[config.mk]
export PLATFORM = ihp-sg13g2
export DESIGN_NAME = riscv_wb_arbiter_flat
export DESIGN_NICKNAME = d
export VERILOG_FILES = /design/src/rtl/riscv_wb_arbiter_if.sv /design/src/rtl/riscv_wb_arbiter.sv /design/src/flat_wrapper.sv
export SDC_FILE = /design/constraint.sdc
export NUM_CORES = 1
export LEC_CHECK = 0
export ABC_AREA = 1
export BUFFER_PORTS_ARGS = -buffer_cell sg13g2_buf_4
export CAP_MARGIN = 20
export CORE_UTILIZATION = 30
export CTS_BUF_LIST = sg13g2_buf_8
export CTS_CLUSTER_SIZE = 5
export DETAILED_ROUTE_END_ITERATION = 8
export PLACE_DENSITY = 0.63
export SLEW_MARGIN = 20
export SYNTH_ARGS = -nofsm -noshare
export SYNTH_HDL_FRONTEND = slang
export SYNTH_SLANG_ARGS = --single-unit
export TNS_END_PERCENT = 100
[constraint.sdc]
create_clock -name clk -period 2.1 [get_ports clk]
set_clock_uncertainty 0.05 [all_clocks]
set_input_delay 0.21 -clock clk [delete_from_list [all_inputs] [get_ports clk]]
set_output_delay 0.21 -clock clk [all_outputs]
set_load 0.01 [all_outputs]
[src/rtl/riscv_wb_arbiter_if.sv]
// Writeback arbiter bus: EX/MEM request handshakes plus the registered
// regfile write port. The forwarding signals are present only when
// RISCV_WB_ARB_FWD_EN is defined.
interface riscv_wb_arbiter_if #(
  parameter int XLEN = 32,
  parameter int REGA = 5
);
  logic            stall;
  logic            ex_valid;
  logic            ex_ready;
  logic [REGA-1:0] ex_rd;
  logic [XLEN-1:0] ex_data;
  logic            mem_valid;
  logic            mem_ready;
  logic [REGA-1:0] mem_rd;
  logic [XLEN-1:0] mem_data;
  logic            wr_en;
  logic [REGA-1:0] wr_addr;
  logic [XLEN-1:0] wr_data;
  logic            write_on_zero;
`ifdef RISCV_WB_ARB_FWD_EN
  logic [REGA-1:0] fwd_rs;
  logic            fwd_hit;
  logic [XLEN-1:0] fwd_data;

  modport master (
    output stall, ex_valid, ex_rd, ex_data, mem_valid, mem_rd, mem_data, fwd_rs,
    input  ex_ready, mem_ready, wr_en, wr_addr, wr_data, write_on_zero, fwd_hit, fwd_data
  );
  modport slave (
    input  stall, ex_valid, ex_rd, ex_data, mem_valid, mem_rd, mem_data, fwd_rs,
    output ex_ready, mem_ready, wr_en, wr_addr, wr_data, write_on_zero, fwd_hit, fwd_data
  );
`else
  modport master (
    output stall, ex_valid, ex_rd, ex_data, mem_valid, mem_rd, mem_data,
    input  ex_ready, mem_ready, wr_en, wr_addr, wr_data, write_on_zero
  );
  modport slave (
    input  stall, ex_valid, ex_rd, ex_data, mem_valid, mem_rd, mem_data,
    output ex_ready, mem_ready, wr_en, wr_addr, wr_data, write_on_zero
  );
`endif
endinterface

[src/rtl/riscv_wb_arbiter.sv]
// riscv_wb_arbiter: round-robin share of the single regfile write port
// between EX (ALU results) and MEM (load data). The accepted result is
// registered and presented as a one-cycle write strobe; writes to x0 are
// dropped and flagged on write_on_zero.
// Optional feature: define RISCV_WB_ARB_FWD_EN to add the fwd_rs/fwd_hit/
// fwd_data lookup against the live output register.
module riscv_wb_arbiter #(
  parameter int XLEN = 32,
  parameter int REGN = 32,
  parameter int REGA = $clog2(REGN)
) (
  input logic              clk,
  input logic              rst,
  riscv_wb_arbiter_if.slave bus
);

  typedef enum logic {
    GNT_EX  = 1'b0,
    GNT_MEM = 1'b1
  } grant_e;

  grant_e          last_grant;
  logic            ex_ready;
  logic            mem_ready;
  logic            wr_en;
  logic [REGA-1:0] wr_addr;
  logic [XLEN-1:0] wr_data;
  logic            write_on_zero;

  // Grant selection: a lone requester wins, a conflict goes to whoever was not served last.
  always_comb begin
    ex_ready  = 1'b0;
    mem_ready = 1'b0;
    if (!bus.stall) begin
      if (bus.ex_valid && bus.mem_valid) begin
        if (last_grant == GNT_MEM) ex_ready  = 1'b1;
        else                       mem_ready = 1'b1;
      end else begin
        ex_ready  = bus.ex_valid;
        mem_ready = bus.mem_valid;
      end
    end
  end

  // Output register: capture the accepted result; x0 targets raise the flag instead of the strobe.
  always_ff @(posedge clk or posedge rst) begin
    if (rst) begin
      last_grant    <= GNT_MEM;
      wr_en         <= 1'b0;
      wr_addr       <= '0;
      wr_data       <= '0;
      write_on_zero <= 1'b0;
    end else begin
      wr_en         <= 1'b0;
      write_on_zero <= 1'b0;
      if (ex_ready) begin
        last_grant <= GNT_EX;
        if (bus.ex_rd == '0) begin
          write_on_zero <= 1'b1;
        end else begin
          wr_en   <= 1'b1;
          wr_addr <= bus.ex_rd;
          wr_data <= bus.ex_data;
        end
      end else if (mem_ready) begin
        last_grant <= GNT_MEM;
        if (bus.mem_rd == '0) begin
          write_on_zero <= 1'b1;
        end else begin
          wr_en   <= 1'b1;
          wr_addr <= bus.mem_rd;
          wr_data <= bus.mem_data;
        end
      end
    end
  end

  assign bus.ex_ready      = ex_ready;
  assign bus.mem_ready     = mem_ready;
  assign bus.wr_en         = wr_en;
  assign bus.wr_addr       = wr_addr;
  assign bus.wr_data       = wr_data;
  assign bus.write_on_zero = write_on_zero;

`ifdef RISCV_WB_ARB_FWD_EN
  logic fwd_hit;

  // Forward lookup straight off the output register; data is zeroed on a miss.
  always_comb begin
    fwd_hit = wr_en && (wr_addr == bus.fwd_rs) && (bus.fwd_rs != '0);
  end

  assign bus.fwd_hit  = fwd_hit;
  assign bus.fwd_data = fwd_hit ? wr_data : '0;
`endif

endmodule

[src/flat_wrapper.sv]
// flat-port wrapper written by rule: the top's interface ports become plain ports
module riscv_wb_arbiter_flat 
#(
  parameter int XLEN = 32,
  parameter int REGN = 32,
  parameter int REGA = $clog2(REGN)
)
  (clk, rst, bus_stall, bus_ex_valid, bus_ex_rd, bus_ex_data, bus_mem_valid, bus_mem_rd, bus_mem_data, bus_ex_ready, bus_mem_ready, bus_wr_en, bus_wr_addr, bus_wr_data, bus_write_on_zero);
  riscv_wb_arbiter_if #(.XLEN(XLEN), .REGA(REGA)) bus_i ();
  input logic clk;
  input logic rst;
  input wire logic [$bits(bus_i.stall)-1:0] bus_stall;
  input wire logic [$bits(bus_i.ex_valid)-1:0] bus_ex_valid;
  input wire logic [$bits(bus_i.ex_rd)-1:0] bus_ex_rd;
  input wire logic [$bits(bus_i.ex_data)-1:0] bus_ex_data;
  input wire logic [$bits(bus_i.mem_valid)-1:0] bus_mem_valid;
  input wire logic [$bits(bus_i.mem_rd)-1:0] bus_mem_rd;
  input wire logic [$bits(bus_i.mem_data)-1:0] bus_mem_data;
  output wire logic [$bits(bus_i.ex_ready)-1:0] bus_ex_ready;
  output wire logic [$bits(bus_i.mem_ready)-1:0] bus_mem_ready;
  output wire logic [$bits(bus_i.wr_en)-1:0] bus_wr_en;
  output wire logic [$bits(bus_i.wr_addr)-1:0] bus_wr_addr;
  output wire logic [$bits(bus_i.wr_data)-1:0] bus_wr_data;
  output wire logic [$bits(bus_i.write_on_zero)-1:0] bus_write_on_zero;
  assign bus_i.stall = bus_stall;
  assign bus_i.ex_valid = bus_ex_valid;
  assign bus_i.ex_rd = bus_ex_rd;
  assign bus_i.ex_data = bus_ex_data;
  assign bus_i.mem_valid = bus_mem_valid;
  assign bus_i.mem_rd = bus_mem_rd;
  assign bus_i.mem_data = bus_mem_data;
  assign bus_ex_ready = bus_i.ex_ready;
  assign bus_mem_ready = bus_i.mem_ready;
  assign bus_wr_en = bus_i.wr_en;
  assign bus_wr_addr = bus_i.wr_addr;
  assign bus_wr_data = bus_i.wr_data;
  assign bus_write_on_zero = bus_i.write_on_zero;
  riscv_wb_arbiter #(.XLEN(XLEN), .REGN(REGN), .REGA(REGA)) u_core (.clk(clk), .rst(rst), .bus(bus_i));
endmodule
# Word level (Yosys, flattened, before mapping)
# Cells that the tools add are included.
# classes
n_eq_ne	2
muxes	24
n_reduce_logical	5
# ops
op	n
32-bit 2-to-1 mux	4
5-bit 2-to-1 mux	4
1-bit 2-to-1 mux	16
5-bit zero test	2
2-bit inequality test, second input constant	2
3-bit AND reduction	1
2-bit nonzero test	1
1-bit logical AND	1
# totals
regBits	40
inputBits	79
output_inout_bits	41
elab_cells	36

# Depth between registers and ports, before layout
# Gate-level depths: netlist of the first run.
# depth
ltp_word	5
mapped_depth	10
mapped_depth_nobuf	8

# Least setup slack after synthesis of the first run
# OpenSTA, ideal clock, no wires.
# synth_timing
path_type	input port to flip-flop
startpoint	in bus_stall
endpoint	reg u_core.wr_data[21] (netlist: u_core.bus.wr_data[21])
setup_time_ps	118
arrival_ps	846
t_required_ps	1932
slack_ps	1085
path_stages	9
n_path_buf	2
cell_sequence	inv_1 nand2_1 a21oi_2 nand2_1 nand2_1 buf_2 buf_2 nand3_1 nand2_1
# synth_via
elab_chain_cells	3
word_cells_on_any_way	7
classes_between	eq/ne (2); mux (3); reduce/logical (2)
# synth_rtl
item	line	text
start, declared	flat_wrapper.sv:12	input wire logic [$bits(bus_i.stall)-1:0] bus_stall;
1-bit 2-to-1 mux	riscv_wb_arbiter.sv:34	if (!bus.stall) begin
named net bus_mem_ready	flat_wrapper.sv:20	output wire logic [$bits(bus_i.mem_ready)-1:0] bus_mem_ready;
2-bit nonzero test (no source line)	--	
3-bit AND reduction (no source line)	--	
end signal, assigned	riscv_wb_arbiter.sv:63	wr_data <= bus.ex_data;
end signal, assigned	riscv_wb_arbiter.sv:72	wr_data <= bus.mem_data;
end, declared	riscv_wb_arbiter.sv:27	logic [XLEN-1:0] wr_data;
# The timed path passes the listed nets, and every way through them passes these cells.
# A chain may end at the register's enable or synchronous reset.

# Worst setup path in the final report of the first run
# layout_timing
startpoint	in bus_ex_valid
endpoint	reg u_core.wr_data[17] (netlist: u_core.bus.wr_data[17])
# layout_via
elab_chain_cells	5
word_cells_on_any_way	10
classes_between	eq/ne (2); mux (5); reduce/logical (3)
# layout_rtl
item	line	text
start, declared	flat_wrapper.sv:13	input wire logic [$bits(bus_i.ex_valid)-1:0] bus_ex_valid;
1-bit logical AND	riscv_wb_arbiter.sv:35	if (bus.ex_valid && bus.mem_valid) begin
1-bit 2-to-1 mux	riscv_wb_arbiter.sv:35	
1-bit 2-to-1 mux	riscv_wb_arbiter.sv:34	
2-bit inequality test (no source line) or 2-bit nonzero test (tied branches)	--	
3-bit AND reduction (no source line)	--	
# Several ways; a longest one is shown, not always the timed one.

==> results of run 1 <==
[per-layer routing]
| layer | share of wire, % | vias to the layer above | track usage [%] |
|---|---|---|---|
| Metal1 | - | 1300 | - |
| Metal2 | 55 | 962 | 15.8 |
| Metal3 | 44 | 18 | 10.7 |
| Metal4 | 0.86 | 0 | 0 |
| Metal5 | 0 | - | 0 |
[cells by family after synthesis]
group	count (synthesis)	share of synthesized area, %
AOI/OAI and AO/OA	3	0.794
buffers and inverters	31	6.53
DFF	40	47.6
and+or+nand+nor	235	45.1
[power groups by stage]
stage,Combinational [mW],Clock [mW],Sequential (mW)
2_1_floorplan,0.183,0,1.31
3_3_place_gp,0.529,0,1.29
3_5_place_dp,0.534,0,1.30
4_1_cts,0.535,0.511,1.29
5_1_grt,0.578,0.540,1.30
6_report,0.522,0.502,1.29
[layout make-up]
type | count | area, µm² | share of cell area (%)
clock buffer | 9 | 212 | 3.49
inverter | 7 | 38.1 | 0.626
timing repair buffer | 155 | 1990 | 32.7
sequential | 40 | 1960 | 32.2
multi-input combinational | 238 | 1890 | 31.0
[worst min-delay path: stages]
cell and delay, ns:
buf_4 0.07, inv_1 0.03, nand3_1 0.05, o21ai_1 0.05
[Yosys cell counts (all sizes together)]
master	n	share of area, %
a21oi	1	0.35
o21ai	2	0.44
nor2	3	0.53
nand3	75	17
nor2b	1	0.31
nand2	155	27
inv	7	0.93
nor4	1	0.26
dfrbpq	40	48
buf	24	5.6
[worst paths after layout]
path	end	slack (ns)	depth (start not counted)
max in group asynchronous	u_core.bus.wr_data[3]$_DFFE_PP0P_	1.15	4
setup / recovery	u_core.bus.wr_data[17]$_DFFE_PP0P_	0.64	9
hold reg to reg	u_core.bus.wr_data[21]$_DFFE_PP0P_	0.24	2
min in group asynchronous	u_core.bus.wr_data[18]$_DFFE_PP0P_	0.34	2
hold / removal	u_core.bus.write_on_zero$_DFF_PP0_	0.23	4
setup reg to reg	u_core.bus.wr_data[17]$_DFFE_PP0P_	0.65	8
[flip-flops by register name (all words and copies together) (netlist names)]
register                  flops
u_core.bus.wr_en              1
u_core.bus.wr_addr            5
u_core.bus.wr_data           32
u_core.bus.write_on_zero      1
u_core.last_grant             1
[stage by stage]
| step | instance area [µm²] | hold WS (ns) | instances |
|---|---|---|---|
| 2_1_floorplan | 4120 | 0.240 | 309 |
| 3_3_place_gp | 5880 | 0.230 | 440 |
| 3_5_place_dp | 5880 | 0.231 | 440 |
| 4_1_cts | 6090 | 0.223 | 449 |
| 5_1_grt | 6090 | 0.233 | 449 |
| 6_report | 6090 | 0.229 | 449 |
==> results by group, run 1 <==
Floorplanning
  – Starting density of the core: 31.1%
  – Tapcells: 0
  – FP Rows: 30
  – Core footprint: 0.0132 mm²
  – Die H: 152 µm
  – Chip Width: 152 µm
  – IO Count: 120
  – DIE AREA: 0.0231 mm²

Power and ir drop
  – Internal power: 1.83 mW
  – Switching share of total power: 20.6%
  – Clk pwr share: 21.7%
  – Switching power: 0.476 mW
  – Max VDD drop: 6.03 mV
  – Seq pwr share: 55.7%
  – Combinational Power Share: 22.6%
  – PwrDens: 380 mW/mm²
  – Static leakage: 490 nW
  – Total Power: 2.31 mW

Drt
  – Metal3 Routed Length: 4850 µm
  – Residual DRC count: 0
  – Vias per cell: 5.08
  – WL Metal4: 95 µm
  – Post-Route WL: 11,000 µm
  – Per-cell routed wire length: 24.5 µm
  – Metal2 Wirelength: 6040 µm
  – Vias: 2,280
  – Initial DRT Pass Iterations: 4
  – DRT iter0 DRCs: 53
  – Antenna viol nets, final: 0

Timing
  – Fin crit period: 1.46 ns
  – Worst Max-Slew Pin Slew: 0.239 ns
  – Final worst-path cycle share: 69.7%
  – Final WS setup: 0.637 ns
  – Final setup fails: 0
  – Max-fanout violation count: 0
  – Max_slew headroom: 90.5%
  – Final TNS setup: 0 ns
  – Slew Limit Fails: 0
  – RSZ-0062 raised after global routing: false
  – Fmax: 0.683 GHz
  – Final Hold Fails: 0

Logic synthesis
  – YS warnings: 1
  – Synth Register Bits: 40
  – Post-Syn Area: 0.00412 mm²
  – Gate Count Post-Synth: 309
  – Syn avg cell area: 13.3 µm²
  – Sequential area share after synthesis: 47.6%
  – Mapped Nets: 388
  – Yosys cell types: 14

Critical path
  – Crit Reg-Reg Startpoint: u_core.last_grant$_DFFE_PP1P_
  – Critical Path Fanout Max: 8
  – Required time of the critical path: 2.10 ns
  – Crit path kind: input pin to register
  – CP dominant cell by count: nand2_1
  – Critical path's largest stage delay: 0.23 ns
  – CP max stage cell: buf_1
  – Crit end category: register
  – Crit path cell chain: buf_4 > nor2b_2 > nand2_2 > nor2_1 > nand2_1 > nand2_1 > buf_1 > nand2_1 > nand2_1
  – Crit path buffers/inverters: 2
  – Crit start category: input pin
  – Worst path arrival time: 1.47 ns
  – CP delay by family, top: simple AND/OR/NAND/NOR gates
  – Setup crit start: bus_ex_valid

CTS
  – Post-cts gate resize count: 0
  – CTS sink cnt: 40
  – Clock Tree Buf Depth: 2
  – Clk slew on worst S/H paths: 0.03 ns
  – CTS Hold Bufs: 0
  – CTS Buf Count: 9
  – Clock latency on the worst-skew pair: 0.17 ns
  – Post-CTS Setup Bufs: 0
  – CTS root buf: buf_8
  – TritonCTS clock tree: done
  – Htree depth: 3

Worst hold path
  – Min-delay src: bus_mem_rd[4]
  – Worst hold-check path type: input pin to register

Global routing
  – Vias in the first global route: 2,483
  – Pin count of the biggest net entering global routing: 9
  – Remaining Overflow, GRT: 0
  – Total Routing Usage GR: 6.47%
  – First-pass GRT wire length: 16,700 µm
  – Initial antenna violation count: 0

Cells and area
  – Core occupancy in the finished layout: 46.0%
  – Fillers: 818
  – Most frequent cells in the layout: nand2_1 (154), buf_4 (119), nand3_1 (75)
  – Share of layout cells above drive strength 1: 29.4%
  – Antenna Cells: 0
  – Nets: 530
  – Area growth syn-to-layout: 47.9%
  – Commonest non-fill, non-tap cell in the layout: nand2_1

Run
  – Max-cap violations: 0

Placement
  – Detail Placement HPWL: 9410 µm
  – GPL Wtd Cong: 0.539
  – Pre-CTS setup slack: 0.420 ns
  – IO buf count: 119

Outcome
  – Status: completed
Power figures use the tool's default switching activity.
==> run 2, diff against run 1 <==
Clock period 2.1 ns to 1.4 ns, I/O delays scaled along.
==> run 2 against run 1 <==
Count of clock-buffer cells in the layout did not move. Utilization increased by 0.66 points. Setup slack got worse by 0.49 ns. Design area up 1.4%. Largest power group unchanged. Routed wire length rose by 7.1%. First-iteration DRC count up 45%. Largest cell class unchanged. Via count grew 3.7%. Global-route usage increased by 0.52 points. Critical path depth down 1. Non-clock buffer count rose by 11. Critical endpoint is now u_core.bus.wr_data[7]$_DFFE_PP0P_.
==> results by group, run 2 (synthesis results as in run 1) <==
Cells and area
  – Area growth syn-to-layout: 50.0%
  – Most frequent cells in the layout: nand2_1 (154), buf_4 (119), nand3_1 (75)
  – Fillers: 833
  – Largest reg by FF count: u_core.bus.wr_data
  – Nets: 541
  – Commonest non-fill, non-tap cell in the layout: nand2_1
  – Share of layout cells above drive strength 1: 29.6%
  – Largest registers: u_core.bus.wr_data: 32 flops, u_core.bus.wr_addr: 5 flops
  – Max FFs per register: 32
  – Antenna Cells: 0
  – Core occupancy in the finished layout: 46.7%

Global routing
  – Pin count of the biggest net entering global routing: 9
  – Initial antenna violation count: 0
  – First-pass GRT wire length: 18,100 µm
  – Remaining Overflow, GRT: 0
  – Vias in the first global route: 2,670
  – Total Routing Usage GR: 6.99%

Run
  – Max-cap violations: 0

CTS
  – Clock Tree Buf Depth: 2
  – TritonCTS clock tree: done
  – Htree depth: 3
  – CTS sink cnt: 40
  – Clk slew on worst S/H paths: 0.03 ns
  – Clock latency on the worst-skew pair: 0.17 ns
  – CTS Hold Bufs: 0
  – CTS Buf Count: 9
  – CTS root buf: buf_8

Power and ir drop
  – PwrDens: 567 mW/mm²
  – Clk pwr share: 22.1%
  – Max VDD drop: 21.2 mV
  – Total Power: 3.50 mW
  – Static leakage: 482 nW
  – Combinational Power Share: 22.8%
  – Internal power: 2.76 mW
  – Seq pwr share: 55.1%
  – Switching power: 0.744 mW
  – Switching share of total power: 21.2%

Drt
  – Residual DRC count: 0
  – Vias: 2,365
  – Metal3 Routed Length: 4950 µm
  – Initial DRT Pass Iterations: 4
  – Vias per cell: 5.14
  – Antenna viol nets, final: 0
  – WL Metal4: 125 µm
  – Post-Route WL: 11,800 µm
  – DRT iter0 DRCs: 77
  – Metal2 Wirelength: 6680 µm
  – Per-cell routed wire length: 25.6 µm

Critical path
  – Critical Path Fanout Max: 8
  – Crit path cell chain: nand2_1 > buf_1 > buf_2 > buf_2 > nand3_1 > nand2_1 > nand3_1 > nand2_1
  – CP max stage cell: buf_2
  – Crit path kind: register to register
  – Crit end category: register
  – Crit start category: register
  – CP dominant cell by count: nand2_1
  – Required time of the critical path: 1.40 ns
  – Critical path's largest stage delay: 0.19 ns
  – Worst path arrival time: 1.26 ns

Floorplanning
  – Die H: 152 µm
  – Core footprint: 0.0132 mm²
  – FP Rows: 30
  – Starting density of the core: 31.1%
  – Chip Width: 152 µm
  – Tapcells: 0
  – DIE AREA: 0.0231 mm²
  – IO Count: 120

Timing
  – Worst Max-Slew Pin Slew: 0.240 ns
  – Max_slew headroom: 90.4%
  – Final worst-path cycle share: 89.6%
  – Fin crit period: 1.25 ns
  – Final Hold Fails: 0
  – Max-fanout violation count: 0
  – Final setup fails: 0
  – Fmax: 0.797 GHz
  – Slew Limit Fails: 0
  – Final TNS setup: 0 ns
  – Hold_ws: 0.157 ns

Placement
  – IO buf count: 119
  – GPL Wtd Cong: 0.544
  – Detail Placement HPWL: 9830 µm

Worst hold path
  – Worst hold-check path type: input pin to register

Outcome
  – Status: completed
## run 2: changes by cell type in the layout (fill, tap and decap cells not counted)
cell	delta
buf_1	+7
buf_2	+4
## run 2: repair_timing
item | CTS | global route
setup buffers | 0 | 0
resized for setup | 0 | 2
endpoints found under the setup margin | 0 | 12
## run 2: worst max-delay path, delay by kind of cell, from the launching register on
family / cells / cell delay, ns
AND/OR/NAND/NOR: 5 / 0.39
buffers and inverters: 3 / 0.52
flip-flops: 1 / 0.18
## run 2: final timing paths
path / to / from / depth (start not counted) / slack, ns
max: u_core.bus.wr_data[7]$_DFFE_PP0P_ / u_core.last_grant$_DFFE_PP1P_ / 8 / 0.15
min: u_core.bus.write_on_zero$_DFF_PP0_ / bus_mem_rd[2] / 4 / 0.16
max reg2reg: u_core.bus.wr_data[7]$_DFFE_PP0P_ / u_core.last_grant$_DFFE_PP1P_ / 8 / 0.15
min reg2reg: u_core.bus.wr_data[24]$_DFFE_PP0P_ / u_core.bus.wr_data[24]$_DFFE_PP0P_ / 2 / 0.24
max in group asynchronous: u_core.bus.wr_data[15]$_DFFE_PP0P_ / rst / 4 / 0.68
min in group asynchronous: u_core.bus.wr_data[24]$_DFFE_PP0P_ / rst / 2 / 0.29
## run 2: power by group through the flow
stage                     Combinational (mW)  Sequential (mW)  Clock [mW]
after detailed placement               0.815             1.94           0
after global routing                   0.889             1.95       0.830
after global placement                 0.803             1.94           0
after floorplan                        0.274             1.97           0
final                                  0.800             1.93       0.774
after CTS                              0.816             1.94       0.792
## run 2: layer usage
metal	GRT usage [%]	vias to the layer above	part of all wire (%)
Metal5	0	-	0
Metal4	0	0	1.1
Metal3	10.5	24	42
Metal2	18.4	1016	57
Metal1	-	1325	-
## run 2: stage by stage
| step | setup slack, ns | instances | cell area, µm² |
|---|---|---|---|
| floorplan | 0.306 | 309 | 4120 |
| global placement | 0.104 | 451 | 5960 |
| detailed placement | 0.0137 | 451 | 5960 |
| CTS | 0.0855 | 460 | 6170 |
| global route | -0.000377 | 460 | 6170 |
| finish | 0.146 | 460 | 6170 |
## run 2: layout make-up
type	instances	area (µm²)	share of cell area, %
repair buffers	166	2080	33.6
flip-flops and latches	40	1960	31.7
multi-input cells	238	1890	30.6
clock buffers	9	212	3.44
inverters	7	38.1	0.617
